===== src/rtl/rst_set_seq.sv =====
// rst_set_seq: async-assert / sync-release reset and set sequencer.
// Set path compiled in only when RST_SET_SEQ_SET_EN is defined.
module rst_set_seq #(
   parameter int unsigned SYNC_STAGES = 2,
   parameter int unsigned RST_STRETCH = 16,
   parameter int unsigned SET_MIN     = 4
) (
   input  logic clk,
   input  logic rst_n,
   input  logic set_req_n,
   output logic rst_n_o,
   output logic set_n_o,
   output logic ready
);

   typedef enum logic [2:0] {
      ST_RESET,
      ST_HOLD,
      ST_IDLE,
      ST_SET_ACT,
      ST_GUARD
   } state_e;

   localparam logic [7:0] RST_LOAD = 8'(RST_STRETCH - 1);

   state_e                 state_q, state_d;
   logic [7:0]             cnt_q, cnt_d;
   logic [SYNC_STAGES-1:0] rsync_q;
   logic                   rsync_out;
   logic                   rst_n_o_q, rst_n_o_d;
   logic                   ready_q, ready_d;

   // Reset release synchronizer: clears async, fills with ones
   always_ff @(posedge clk or negedge rst_n) begin
      if (!rst_n) begin
         rsync_q <= '0;
      end else begin
         rsync_q <= {rsync_q[SYNC_STAGES-2:0], 1'b1};
      end
   end

   assign rsync_out = rsync_q[SYNC_STAGES-1];

`ifdef RST_SET_SEQ_SET_EN
   localparam logic [7:0] SET_LOAD = 8'(SET_MIN - 1);

   logic [SYNC_STAGES-1:0] ssync_q;
   logic                   sreq_n;
   logic                   set_n_o_q, set_n_o_d;

   // Set request synchronizer: idles high, samples the raw request
   always_ff @(posedge clk or negedge rst_n) begin
      if (!rst_n) begin
         ssync_q <= '1;
      end else begin
         ssync_q <= {ssync_q[SYNC_STAGES-2:0], set_req_n};
      end
   end

   assign sreq_n = ssync_q[SYNC_STAGES-1];
`else
   logic unused_set_req;

   assign unused_set_req = set_req_n;
`endif

   // State, counter and registered outputs
   always_ff @(posedge clk or negedge rst_n) begin
      if (!rst_n) begin
         state_q   <= ST_RESET;
         cnt_q     <= 8'd0;
         rst_n_o_q <= 1'b0;
         ready_q   <= 1'b0;
`ifdef RST_SET_SEQ_SET_EN
         set_n_o_q <= 1'b1;
`endif
      end else begin
         state_q   <= state_d;
         cnt_q     <= cnt_d;
         rst_n_o_q <= rst_n_o_d;
         ready_q   <= ready_d;
`ifdef RST_SET_SEQ_SET_EN
         set_n_o_q <= set_n_o_d;
`endif
      end
   end

   // Next state and counter; HOLD leaves on the edge the count hits 0
   always_comb begin
      state_d = state_q;
      cnt_d   = cnt_q;
      unique case (state_q)
         ST_RESET: begin
            if (rsync_out) begin
               if (RST_LOAD == 8'd0) begin
                  state_d = ST_GUARD;
               end else begin
                  state_d = ST_HOLD;
                  cnt_d   = RST_LOAD;
               end
            end
         end
         ST_HOLD: begin
            cnt_d = cnt_q - 8'd1;
            if (cnt_q == 8'd1) begin
               state_d = ST_GUARD;
            end
         end
         ST_GUARD: begin
            state_d = ST_IDLE;
         end
         ST_IDLE: begin
`ifdef RST_SET_SEQ_SET_EN
            if (!sreq_n) begin
               state_d = ST_SET_ACT;
               cnt_d   = SET_LOAD;
            end
`endif
         end
`ifdef RST_SET_SEQ_SET_EN
         ST_SET_ACT: begin
            if (cnt_q != 8'd0) begin
               cnt_d = cnt_q - 8'd1;
            end else if (sreq_n) begin
               state_d = ST_GUARD;
            end
         end
`endif
         default: begin
            state_d = ST_RESET;
            cnt_d   = 8'd0;
         end
      endcase
   end

   // Output values follow the state being entered
   always_comb begin
      rst_n_o_d = !((state_d == ST_RESET) || (state_d == ST_HOLD));
      ready_d   = (state_d == ST_IDLE);
`ifdef RST_SET_SEQ_SET_EN
      set_n_o_d = (state_d != ST_SET_ACT);
`endif
   end

   assign rst_n_o = rst_n_o_q;
   assign ready   = ready_q;
`ifdef RST_SET_SEQ_SET_EN
   assign set_n_o = set_n_o_q;
`else
   assign set_n_o = 1'b1;
`endif

endmodule

===== config.mk =====
export PLATFORM = asap7
export DESIGN_NAME = rst_set_seq
export DESIGN_NICKNAME = d
export VERILOG_FILES = /design/src/rtl/rst_set_seq.sv
export SDC_FILE = /design/constraint.sdc
export NUM_CORES = 1
export LEC_CHECK = 0
export ABC_AREA = 1
export BUFFER_PORTS_ARGS = -buffer_cell BUFx4_ASAP7_75t_R
export CORE_MARGIN = 2
export CORE_UTILIZATION = 60
export CORNER = TC
export CTS_BUF_LIST = BUFx4_ASAP7_75t_R BUFx8_ASAP7_75t_R
export DETAILED_ROUTE_END_ITERATION = 12
export GPL_TIMING_DRIVEN = 0
export PLACE_DENSITY_LB_ADDON = 0.25
export SETUP_SLACK_MARGIN = 30.0
export SLEW_MARGIN = 20
export SYNTH_ARGS = -nofsm -noshare
export SYNTH_HDL_FRONTEND = slang
export SYNTH_SLANG_ARGS = --single-unit

===== constraint.sdc =====
# times in ps, capacitances in fF
create_clock -name clk -period 310 [get_ports clk]
set_input_delay 0 -clock clk [delete_from_list [all_inputs] [get_ports clk]]
set_output_delay 0 -clock clk [all_outputs]
set_load 2 [all_outputs]

**Word-level counts from Yosys, hierarchy flattened**

Cells that the tools add are included.
Widths: inputs -> output; s select.

- Flip-flop bits (word level): 15
- Bits of input ports: 3
- Output and inout bits: 3
- Logic and storage cells: 25

- Add/sub/neg operators: 1
- Equal/unequal tests: 7
- Mux-type cells: 5
- Bitwise logic cells: 1
- Reduce and logical (&&, ||, !) cells: 6

Operator list:

| operator | count |
|---|---|
| $pmux 8 s3 | 1 |
| $pmux 3 s4 | 1 |
| $eq 8x1->1 const B | 1 |
| $mux 8 | 1 |
| $sub 8x1->8 const B | 1 |
| $eq 3x1->1 const B | 2 |
| $eq 3x2->1 const B | 2 |
| $logic_not 3->1 | 2 |
| $mux 3 | 2 |
| $eq 3x3->1 const B | 1 |
| $ne 2x2->1 const B | 1 |
| $reduce_and 2->1 | 1 |
| $reduce_or 2->1 | 1 |
| $logic_not 1->1 | 1 |
| $logic_or 1x1->1 | 1 |
| $not 1->1 | 1 |

**Depth between registers and ports, before layout**

Gate-level depths: netlist of the first run.

- Word-level depth: 6
- Mapped depth: 6
- Depth with buffers taken out: 6

**Worst setup path after synthesis of the first run**

No wires, ideal clock.

- Path kind: register to register
- Start: register cnt_q[2]
- End: register cnt_q[7]
- Library setup time: 28.6 ps
- Arrival time: 183.5 ps
- Required time: 281.4 ps
- Path slack: 97.9 ps
- Cell stages (with the launch flop): 6
- Buffers on the path: 0
- Clock period less this slack: 212.1 ps
- Path through: DFFASRHQNx1 -> NAND2x2 -> NOR2x1 -> NAND2x1 -> XOR2x2 -> OAI21x1

- Word-level cells in the longest chain between the ends: 2

Ends and longest elaborated chain:

| item | RTL line | text |
|---|---|---|
| start, declared | 27 | `logic [7:0] cnt_q, cnt_d;` |
| start signal, assigned | 79 | `cnt_q <= cnt_d;` |
| $sub 8x1->8 | 104 | `cnt_d = cnt_q - 8'd1;` |
| $pmux 8 s3 | 92 | `unique case (state_q)` |

No other way between the ends.
A chain may end at the register's enable or synchronous reset.

**Final worst setup path of the first run**

Same ends and word-level chain as after synthesis.

==> key figures, run 1 <==
Placement
  – Total instance count after detailed placement: 129
  – PortBufs: 3
  – RePlAce Congestion: 0.490
  – DP Wirelength: 136 um
  – Placed cell areas: 13.3 sq um

Worst setup path
  – Critical path cell sequence: NAND2x2 -> NOR2x1 -> NAND2x1 -> XOR2x2 -> OAI21x1
  – Reg2Reg Depth: 5
  – Crit path max-delay cell type: DFFASRHQNx1
  – Worst R2R Start: cnt_q[2]
  – Delay-heaviest family, CP: simple AND/OR/NAND/NOR gates
  – Crit path launch type: flop
  – Largest stage delay, worst path: 76 ps
  – Crit end category: flop
  – R2R Path End: cnt_q[7]
  – Arrival time at the worst endpoint: 255 ps
  – Reg2reg setup slack: 85 ps
  – Worst path required time: 340 ps
  – Worst Path Buf+Inv: 0
  – Crit path max fanout: 4
  – CP Class: reg2reg

Clocking
  – CTS resizes: 0
  – Number of H-tree levels: 1
  – Clock Sink Count: 14
  – Inserted Clock Buffers: 3
  – CTS Root Cell: BUFx4
  – Worst skew pair latency: 49 ps
  – CTS tree: done
  – Reg clk slew, reported paths: 18 ps
  – Postcts setup bufs: 0
  – Clock Path Buffers: 2

Die
  – IO Pins: 6
  – Width of the die: 8.36 um
  – Die ar.: 69.9 sq um
  – Rows: 15
  – Initial Util: 66.1%
  – Core area: 17.3 sq um
  – Die span in y: 8.36 um

Timing
  – Worst Clk Skew: 1.82 ps
  – Worst hold margin: 4.59 ps
  – Worst slew pin tran: 87.3 ps
  – Final Hold Vio Count: 0
  – Max Freq: 4.44 GHz
  – RSZ-0062 raised after global routing: false
  – Setup tns final: 0 ps
  – # setup viols final: 0
  – Minimum clock period: 225 ps
  – Slew Limit Fails: 0
  – Rel. slew slack: 72.7%
  – Period Utilization, post-route: 72.6%

Global routing
  – Pin count of the biggest net entering global routing: 15
  – First-pass GRT wire length: 300 um
  – All-layer global routing usage: 3.33%
  – Vias in the first global route: 733
  – Grt ovf: 0

Final layout
  – Post-Route Utilization: 80.8%
  – Inserted Diodes: 0
  – Area grow syn2layout: 22.2%
  – Share of layout cells above drive strength 1: 23.6%
  – Final Net Count: 110
  – Finished Layout Cells: 136
  – Finished Cell Area: 14.0 sq um
  – Most frequent cells in the layout: TIEHIx1 (16), INVx1 (15), DFFASRHQNx1 (14)
  – Most common cell after layout, fill and taps aside: TIEHIx1

Synthesis
  – Sequential share of the synthesized area: 46.5%
  – Synth top area share: 46.5%
  – Yosys synthesis warning count: 1
  – Mapped Cells: 81
  – Post-synthesis adder-cell area fraction: 0%
  – Most used DFF post-synth: DFFASRHQNx1
  – Synth async-reset ratio: 100%
  – Synth area leaders: DFFASRHQNx1 (46%), OAI21x1 (11%), INVx1 (5.7%), NAND2x1 (5.4%), NOR2x1 (5.4%)
  – Simple-Gate Fraction of Synth Area: 18.5%
  – Top cell type by total area after synthesis: DFFASRHQNx1
  – Avg Cell Area, Syn: 0.141 sq um
  – Fraction of the mapped netlist area in compound gates: 23.2%
  – #FFs+latches synth: 14
  – Unique cell type count in the Yosys netlist: 17
  – Largest family of logic cells by synthesized area: compound AO/OA/AOI/OAI gates
  – Post-synthesis xor/xnor area fraction: 4.21%
  – Mapped Area: 11.4 sq um

Route
  – Initial drt markers: 42
  – Remaining DRCs: 0
  – Routed M2 length: 62 um
  – Routed M3 length: 95 um
  – Via-to-Cell Ratio: 5.27
  – M4 wire len: 13 um
  – Antenna-violating nets left: 0
  – Drt total wl: 175 um
  – DR vias: 717
  – TritonRoute pass-1 iters: 2
  – Routed len/inst: 1.29 um

Power
  – Power Dens Cells: 18100 mW/mm^2
  – Flop pwr share: 33.8%
  – Switch share: 41.0%
  – Sw power: 0.104 mW
  – Clock power share: 17.7%
  – Gate power share: 48.4%
  – Internal: 0.149 mW
  – Leakage power: 9.39 nW
  – Peak VDD IR: 5460 uV

Worst hold path
  – HP Class: in2async

Outcome
  – Outcome: finished clean

Flow run
  – Max Cap Violations: 0
[synthesized netlist by cell type, types with 3 or more instances]
| library cell | instances |
|---|---|
| DFFASRHQNx1 | 14 |
| INVx1 | 15 |
| NAND2x1 | 7 |
| AOI21x1 | 4 |
| AO21x1 | 4 |
| OAI21x1 | 11 |
| NAND2x2 | 3 |
| NOR2x1 | 7 |
| AND2x2 | 3 |
| XOR2x2 | 3 |
| OA21x2 | 4 |
[stage by stage]
step	setup slack (ps)	total power [mW]
detailed placement	85.7	0.209
finish	85.0	0.253
CTS	87.4	0.254
floorplan	97.9	0.195
global placement	88.3	0.206
global route	80.5	0.262
[logic make-up after synthesis]
logic type,count (synthesis)
buf+inv,17
flops,14
compound gates,24
other cells,1
simple gates,22
xor+xnor,3
[sequential cells by signal (all words and copies together), names as in the netlist]
name     flops
rst_n_o      1
state_q      2
ready        1
rsync_q      2
cnt_q        8
[power groups by stage]
stage,clock (mW),combinational (mW),sequential (mW)
6_report,0.0449,0.123,0.0856
5_1_grt,0.0473,0.128,0.0867
2_1_floorplan,0,0.110,0.0848
3_3_place_gp,0,0.119,0.0866
4_1_cts,0.0453,0.123,0.0857
3_5_place_dp,0,0.122,0.0870
[worst max-delay path by stage]
| stage | start | endpoint | slack, ps | cells past startpoint |
|---|---|---|---|---|
| after global placement | cnt_q[2] | cnt_q[7] | 88 | 5 |
| after CTS | cnt_q[2] | cnt_q[7] | 87 | 5 |
| after floorplan | cnt_q[2] | cnt_q[7] | 98 | 5 |
| after detailed placement | cnt_q[2] | cnt_q[7] | 86 | 5 |
| final | cnt_q[2] | cnt_q[7] | 85 | 5 |
| after global routing | cnt_q[2] | cnt_q[7] | 80 | 5 |
[repair_timing]
action                     4_1_cts  5_1_grt
hold endpoints to repair        14        0
setup endpoints to repair        0        0
hold buffers                     3        0
[final cells by class]
type | instances | area [sq um]
fill | 85 | 3.32
sequential | 14 | 5.31
tap | 30 | 0.875
clock buffer | 4 | 0.481
timing repair buffer | 6 | 0.525
multi-input combinational | 49 | 5.25
inverter | 16 | 0.744
tie | 16 | 0.700
buffer | 1 | 0.0729
[layer usage]
metal	GRT usage, %	part of all wire, %
M4	1.07	7.4
M7	0	0
M3	7.44	54
M6	0	0
M2	6.35	35
M5	1.21	1.7
[worst min-delay path, cell delays in order]
cell and delay (ps):
BUFx2 13, BUFx2 15, BUFx4 21, BUFx2 36
(Power assumes the default switching activity.)
==> inputs of run 2 (changes only) <==
- ABC_AREA: 1 -> 0
- CORE_UTILIZATION: 60 -> 54
- clock period: 310 -> 200 ps (I/O delays scaled with it)
==> run 2 against run 1 <==
Routed wire length rose by 33%. The run now ends with negative setup slack unresolved. Fmax rose by 5.2%. Combinational power rose by 130%.
==> key figures, run 2 <==
Global routing
  – All-layer global routing usage: 4.05% (was 3.33%)
  – Pin count of the biggest net entering global routing: 15 (unchanged)
  – M4 Usage GRT: 1.30% (was 1.07%)
  – Layer with the highest usage: M2 (was M3)
  – Grt ovf: 0 (unchanged)
  – Vias in the first global route: 731 (was 733)
  – First-pass GRT wire length: 356 um (was 300 um)
  – GRT M2 Usage: 8.69% (was 6.35%)
  – Grt M3 use: 8.33% (was 7.44%)

Final layout
  – Final Net Count: 115 (was 110)
  – Most common cell after layout, fill and taps aside: BUFx3 (was TIEHIx1)
  – Biggest regs: cnt_q (8), rsync_q (2), state_q (2) (unchanged)
  – Filler cells: 63 (was 85)
  – Most frequent cells in the layout: BUFx3 (17), TIEHIx1 (16), DFFASRHQNx1 (14) (was TIEHIx1 (16), INVx1 (15), DFFASRHQNx1 (14))
  – Max FFs per register: 8 (unchanged)
  – Inserted Diodes: 0 (unchanged)
  – Area grow syn2layout: 45.7% (was 22.2%)
  – Largest Register: cnt_q (unchanged)
  – Share of layout cells above drive strength 1: 45.0% (was 23.6%)

Clocking
  – Worst skew pair latency: 50 ps (was 49 ps)
  – Inserted Clock Buffers: 3 (unchanged)
  – CTS tree: done (unchanged)
  – Clock Sink Count: 14 (unchanged)
  – Clock Path Buffers: 2 (unchanged)
  – CTS Root Cell: BUFx4 (unchanged)
  – Reg clk slew, reported paths: 18 ps (about the same)
  – Number of H-tree levels: 1 (unchanged)

Die
  – Die span in y: 8.39 um (was 8.36 um)
  – Rows: 15 (unchanged)
  – Core area: 17.5 sq um (was 17.3 sq um)
  – Initial Util: 59.6% (was 66.1%)
  – Width of the die: 8.39 um (was 8.36 um)
  – IO Pins: 6 (unchanged)
  – Die ar.: 70.4 sq um (was 69.9 sq um)

Route
  – Remaining DRCs: 0 (unchanged)
  – M4 wire len: 28 um (was 13 um)
  – Initial drt markers: 51 (was 42)
  – TritonRoute pass-1 iters: 2 (unchanged)
  – Routed M3 length: 123 um (was 95 um)
  – Routed M2 length: 78 um (was 62 um)
  – Routed len/inst: 1.65 um (was 1.29 um)
  – Antenna-violating nets left: 0 (unchanged)
  – DR vias: 817 (was 717)
  – Via-to-Cell Ratio: 5.79 (was 5.27)
  – Drt total wl: 232 um (was 175 um)

Worst setup path
  – Crit path max-delay cell type: DFFASRHQNx1 (unchanged)
  – Crit path max fanout: 2 (was 4)
  – Largest stage delay, worst path: 60 ps (was 76 ps)
  – CP Class: reg2reg (unchanged)
  – Crit end category: flop (unchanged)
  – Worst path required time: 235 ps (was 340 ps)
  – Critical path cell sequence: BUFx6f -> AND4x2 -> AND4x1 -> AND2x2 -> AO21x2 (was NAND2x2 -> NOR2x1 -> NAND2x1 -> XOR2x2 -> OAI21x1)
  – Crit path launch type: flop (unchanged)
  – Arrival time at the worst endpoint: 249 ps (was 255 ps)

Flow run
  – Max Cap Violations: 0 (unchanged)

Power
  – Leakage power: 12.8 nW (was 9.39 nW)
  – Power Dens Cells: 32900 mW/mm^2 (was 18100 mW/mm^2)
  – Peak VDD IR: 9100 uV (was 5460 uV)
  – Pwr Total: 0.499 mW (was 0.253 mW)

Synthesis
  – Mapped Cells: 67 (was 81)
  – Synth area leaders: DFFASRHQNx1 (51%), OAI22x1 (8.4%), NOR2x1 (4.2%), OA21x2 (3.9%), AND2x2 (3.4%) (was DFFASRHQNx1 (46%), OAI21x1 (11%), INVx1 (5.7%), NAND2x1 (5.4%), NOR2x1 (5.4%))
  – Most common cell in the netlist: DFFASRHQNx1 (was INVx1)
  – Yosys synthesis warning count: 1 (unchanged)
  – Mapped Area: 10.4 sq um (was 11.4 sq um)
  – Unique cell type count in the Yosys netlist: 21 (was 17)
  – #FFs+latches synth: 14 (unchanged)
  – Top cell type by total area after synthesis: DFFASRHQNx1 (unchanged)
  – Avg Cell Area, Syn: 0.156 sq um (was 0.141 sq um)
  – Most used DFF post-synth: DFFASRHQNx1 (unchanged)
  – Synth async-reset ratio: 100% (unchanged)
  – Sequential share of the synthesized area: 50.9% (was 46.5%)
  – Synth top area share: 50.9% (was 46.5%)
  – Synth top cells by count: DFFASRHQNx1 (14), OAI22x1 (6), INVx1 (5), NOR2x1 (5) (was INVx1 (15), DFFASRHQNx1 (14), OAI21x1 (11), NAND2x1 (7), NOR2x1 (7))

Timing
  – RSZ-0062 raised after global routing: true (was false)
  – # setup viols final: 10 (was 0)
  – Worst slew pin tran: 81.6 ps (was 87.3 ps)
  – Minimum clock period: 214 ps (was 225 ps)
  – Final Hold Vio Count: 0 (unchanged)
  – Worst Clk Skew: 2.07 ps (was 1.82 ps)
  – Slew Limit Fails: 0 (unchanged)
  – Max Freq: 4.68 GHz (was 4.44 GHz)
  – Rel. slew slack: 74.5% (was 72.7%)
  – Setup tns final: -77.0 ps (was 0 ps)
  – Min setup slack post-route: -13.8 ps (was 85.0 ps)
  – Period Utilization, post-route: 107% (was 72.6%)

Outcome
  – Outcome: finished with violations (was finished clean)
  – Failing checks: negative setup slack

Placement
  – DP Wirelength: 114 um (was 136 um)
  – RePlAce Congestion: 0.514 (was 0.490)
  – PortBufs: 3 (unchanged)

Worst hold path
  – HP Class: in2async (unchanged)
[run 2: final timing paths]
kind | start | to | slack, ps | cells past startpoint
setup reg to reg | cnt_q[0] | cnt_q[7] | -14 | 5
setup / recovery | cnt_q[0] | cnt_q[7] | -14 | 5
min in group clk | rsync_q[0] | rsync_q[1] | 48 | 1
hold / removal | rst_n | cnt_q[0] | 5 | 4
hold reg to reg | rsync_q[0] | rsync_q[1] | 48 | 1
max in group asynchronous | rst_n | cnt_q[4] | 177 | 4
[run 2: layer usage]
| metal | share of wire, % | vias to the layer above |
|---|---|---|
| M4 | 12 | 6 |
| M6 | 0 | 0 |
| M1 | - | 305 |
| M2 | 34 | 446 |
| M3 | 53 | 60 |
| M5 | 0.43 | 0 |
| M7 | 0 | - |
[run 2: report_power, final]
| part | total (mW) | internal (mW) | switching, mW | leakage, nW |
|---|---|---|---|---|
| logic | 0.284 | 0.154 | 0.129 | 9.82 |
| registers | 0.144 | 0.115 | 0.0292 | 2.33 |
| clock network | 0.0713 | 0.0437 | 0.0277 | 0.597 |
[run 2: layout make-up]
cell class              count  area (sq um)  area share, %
flip-flops and latches     14          5.31           34.9
multi-input cells          43          4.84           31.9
repair buffers             25          2.32           15.3
well taps                  30         0.875           5.76
tie cells                  16         0.700           4.61
clock buffers               4         0.481           3.17
plain buffers               4         0.437           2.88
inverters                   5         0.233           1.54
[run 2: stage by stage]
step	utilization (%)	worst slack, ps	hold WS [ps]	cell area (sq um)	cells
after global placement	70.8	-24.4	6.08	12.4	115
final	86.8	-13.8	4.65	15.2	141
after global routing	86.8	-17.3	6.80	15.2	141
after CTS	84.2	-11.9	5.24	14.7	137
after detailed placement	70.8	-22.6	6.48	12.4	115
after floorplan	-	-16.0	-21.2	11.2	82
[run 2: repair_timing]
item / in CTS / in global routing
setup buffers: 15 / 4
gates resized for setup: 5 / 2
hold buffers: 3 / 0
endpoints found under the setup margin: 12 / 13
cloned: 0 / 0
pin swaps: 7 / 4
endpoints found under the hold margin: 14 / 0
[run 2: kinds of logic (layout without fill, tap and decap cells)]
logic type	after synthesis	after routing	synth area share (%)
and+or+nand+nor	24	24	21.3
AOI/OAI and AO/OA	18	18	20.3
DFF	14	14	50.9
buffers and inverters	9	38	5.59
other	1	16	0.420
xor gates and xnor gates	1	1	1.54
[run 2: worst max-delay path: cells and delay by family (launching register included)]
family / cells / cell delay, ps
compound gates: 1 / 20
buf+inv: 1 / 20
flops: 1 / 60
simple gates: 3 / 98
==> inputs of run 3 (changes only) <==
- CORE_UTILIZATION: 54 -> 51
- CTS_BUF_LIST: BUFx4_ASAP7_75t_R BUFx8_ASAP7_75t_R -> not set
==> run 3 against run 2 <==
Critical path depth grew 1. First-iteration DRC count decreased by 69%. The flow still finishes with violations (negative setup slack). Largest power group unchanged. Hold slack improved by 6.5 ps. Critical path type unchanged. Worst setup slack lost 0.33 ps. Count of clock-buffer cells in the layout is the same. Combinational power decreased by 14%. Highest routed layer unchanged. Clock power fell by 18%. Global-route usage down 0.70 points. Non-clock buffer count fell by 7. Flip-flop and latch count stayed put. Critical endpoint unchanged. Power shrank 10%.
==> key figures, run 3 (same netlist as run 2, synthesis figures left out) <==
Route
  – Remaining DRCs: 0 (unchanged)
  – Routed len/inst: 1.32 um (was 1.65 um)
  – DR vias: 759 (was 817)
  – Routed M2 length: 65 um (was 78 um)
  – Routed M3 length: 95 um (was 123 um)
  – Via-to-Cell Ratio: 5.58 (was 5.79)
  – TritonRoute pass-1 iters: 2 (unchanged)
  – Initial drt markers: 16 (was 51)
  – M4 wire len: 14 um (was 28 um)
  – Drt total wl: 180 um (was 232 um)
  – Antenna-violating nets left: 0 (unchanged)

Die
  – Core area: 19.1 sq um (was 17.5 sq um)
  – IO Pins: 6 (unchanged)
  – Width of the die: 8.52 um (was 8.39 um)
  – Initial Util: 54.5% (was 59.6%)
  – Die ar.: 72.6 sq um (was 70.4 sq um)
  – Die span in y: 8.52 um (was 8.39 um)
  – Rows: 16 (was 15)

Timing
  – Minimum clock period: 214 ps (about the same)
  – Rel. slew slack: 75.3% (was 74.5%)
  – RSZ-0062 raised after global routing: true (unchanged)
  – Slew Limit Fails: 0 (unchanged)
  – Max Freq: 4.67 GHz (was 4.68 GHz)
  – Worst slew pin tran: 78.9 ps (was 81.6 ps)
  – Final Hold Vio Count: 0 (unchanged)
  – Setup tns final: -68.8 ps (was -77.0 ps)
  – Min setup slack post-route: -14.1 ps (was -13.8 ps)
  – Period Utilization, post-route: 107% (about the same)
  – Worst Clk Skew: 2.79 ps (was 2.07 ps)
  – # setup viols final: 10 (unchanged)

Global routing
  – Pin count of the biggest net entering global routing: 15 (unchanged)
  – First-pass GRT wire length: 311 um (was 356 um)
  – Vias in the first global route: 724 (was 731)
  – Grt ovf: 0 (unchanged)
  – All-layer global routing usage: 3.35% (was 4.05%)

Power
  – Peak VDD IR: 7810 uV (was 9100 uV)
  – Clock power share: 13.0% (was 14.3%)
  – Switch share: 37.5% (was 37.3%)
  – Sw power: 0.168 mW (was 0.186 mW)
  – Pwr Total: 0.448 mW (was 0.499 mW)
  – Gate power share: 54.6% (was 56.9%)
  – Power Dens Cells: 31200 mW/mm^2 (was 32900 mW/mm^2)
  – Leakage power: 11.5 nW (was 12.8 nW)
  – Flop pwr share: 32.4% (was 28.9%)
  – Internal: 0.280 mW (was 0.313 mW)

Clocking
  – Clock Path Buffers: 2 (unchanged)
  – Number of H-tree levels: 1 (unchanged)
  – Inserted Clock Buffers: 3 (unchanged)
  – Clock Sink Count: 14 (unchanged)
  – CTS Root Cell: BUFx2 (was BUFx4)
  – Worst skew pair latency: 42 ps (was 50 ps)
  – Reg clk slew, reported paths: 25 ps (was 18 ps)
  – CTS tree: done (unchanged)

Final layout
  – Most common cell after layout, fill and taps aside: TIEHIx1 (was BUFx3)
  – Inserted Diodes: 0 (unchanged)
  – Area grow syn2layout: 37.5% (was 45.7%)
  – Finished Cell Area: 14.3 sq um (was 15.2 sq um)
  – Largest Register: cnt_q (unchanged)
  – Biggest regs: cnt_q (8), rsync_q (2), state_q (2) (unchanged)
  – Final Net Count: 108 (was 115)
  – Max FFs per register: 8 (unchanged)
  – Most frequent cells in the layout: TIEHIx1 (16), DFFASRHQNx1 (14), BUFx3 (11) (was BUFx3 (17), TIEHIx1 (16), DFFASRHQNx1 (14))
  – Share of layout cells above drive strength 1: 40.4% (was 45.0%)
  – Filler cells: 90 (was 63)

Worst setup path
  – Crit end category: flop (unchanged)
  – Crit path launch type: flop (unchanged)
  – Reg2reg setup slack: -14 ps (about the same)
  – Arrival time at the worst endpoint: 252 ps (was 249 ps)
  – Worst path required time: 238 ps (was 235 ps)
  – Crit path max fanout: 2 (unchanged)
  – CP Class: reg2reg (unchanged)

Placement
  – Placed cell areas: 12.5 sq um (was 12.4 sq um)
  – PortBufs: 3 (unchanged)
  – RePlAce Congestion: 0.502 (was 0.514)
  – DP Wirelength: 115 um (was 114 um)

Outcome
  – Outcome: finished with violations (unchanged)
  – Failing checks: negative setup slack (unchanged)

Flow run
  – Max Cap Violations: 0 (unchanged)

Worst hold path
  – HP Class: in2async (unchanged)
==> run 3: changes by cell type in the layout (fill, tap and decap cells not counted) <==
cell / delta
AND5x1: +1
BUFx4: -3
BUFx2: +2
AND2x4: -1
AND2x2: +1
AND5x2: -1
BUFx3: -6
==> run 3: metal layers <==
| metal | global-route usage [%] | part of all wire, % | vias up |
|---|---|---|---|
| M7 | 0 | 0 | - |
| M6 | 0 | 0 | 0 |
| M5 | 1.18 | 2.8 | 0 |
| M4 | 1.46 | 7.8 | 7 |
| M3 | 6.74 | 53 | 43 |
| M2 | 6.92 | 36 | 418 |
| M1 | - | - | 291 |
==> run 3: worst paths after layout <==
path                            start         end  cells after the start
setup / recovery             cnt_q[0]    cnt_q[7]                      6
hold reg to reg            rsync_q[0]  rsync_q[1]                      1
max in group asynchronous       rst_n    cnt_q[3]                      4
min in group clk           rsync_q[0]  rsync_q[1]                      1
setup reg to reg             cnt_q[0]    cnt_q[7]                      6
hold / removal                  rst_n       ready                      4
==> run 3: what timing repair did <==
item	in CTS	in global routing
hold buffers	3	0
setup endpoints to repair	11	13
resized for setup	4	3
setup buffers	12	0
pin swaps	5	2
hold endpoints to repair	14	0
==> run 3: power groups by stage <==
stage | Sequential (mW) | Clock (mW) | Combinational [mW]
2_1_floorplan | 0.147 | 0 | 0.178
3_3_place_gp | 0.151 | 0 | 0.193
3_5_place_dp | 0.151 | 0 | 0.195
4_1_cts | 0.143 | 0.0584 | 0.239
5_1_grt | 0.147 | 0.0615 | 0.254
6_report | 0.145 | 0.0584 | 0.244
==> run 3: critical path: stages, from the launching register on <==
cell and delay [ps]:
DFFASRHQNx1 62, BUFx6f 20, AND4x2 33, AND4x1 36, BUFx3 21, OAI22x1 10, AO21x2 28
==> run 3: area by class of cell <==
cell class                 count  area, sq um  share of cell area (%)
tap                           32        0.933                    6.51
buffer                         4        0.481                    3.36
multi-input combinational     43         4.61                    32.1
clock buffer                   4        0.394                    2.75
sequential                    14         5.31                    37.0
tie                           16        0.700                    4.88
inverter                       5        0.233                    1.63
timing repair buffer          18         1.68                    11.7
==> run 3: per-stage QoR <==
step | utilization, % | cells | hold slack (ps) | setup WS [ps]
floorplan | - | 82 | -21.2 | -16.0
global placement | 65.1 | 117 | 5.91 | -25.6
detailed placement | 65.1 | 117 | 6.41 | -27.2
CTS | 74.2 | 136 | 9.33 | -12.8
global route | 74.9 | 136 | 12.4 | -16.1
finish | 74.9 | 136 | 11.2 | -14.1
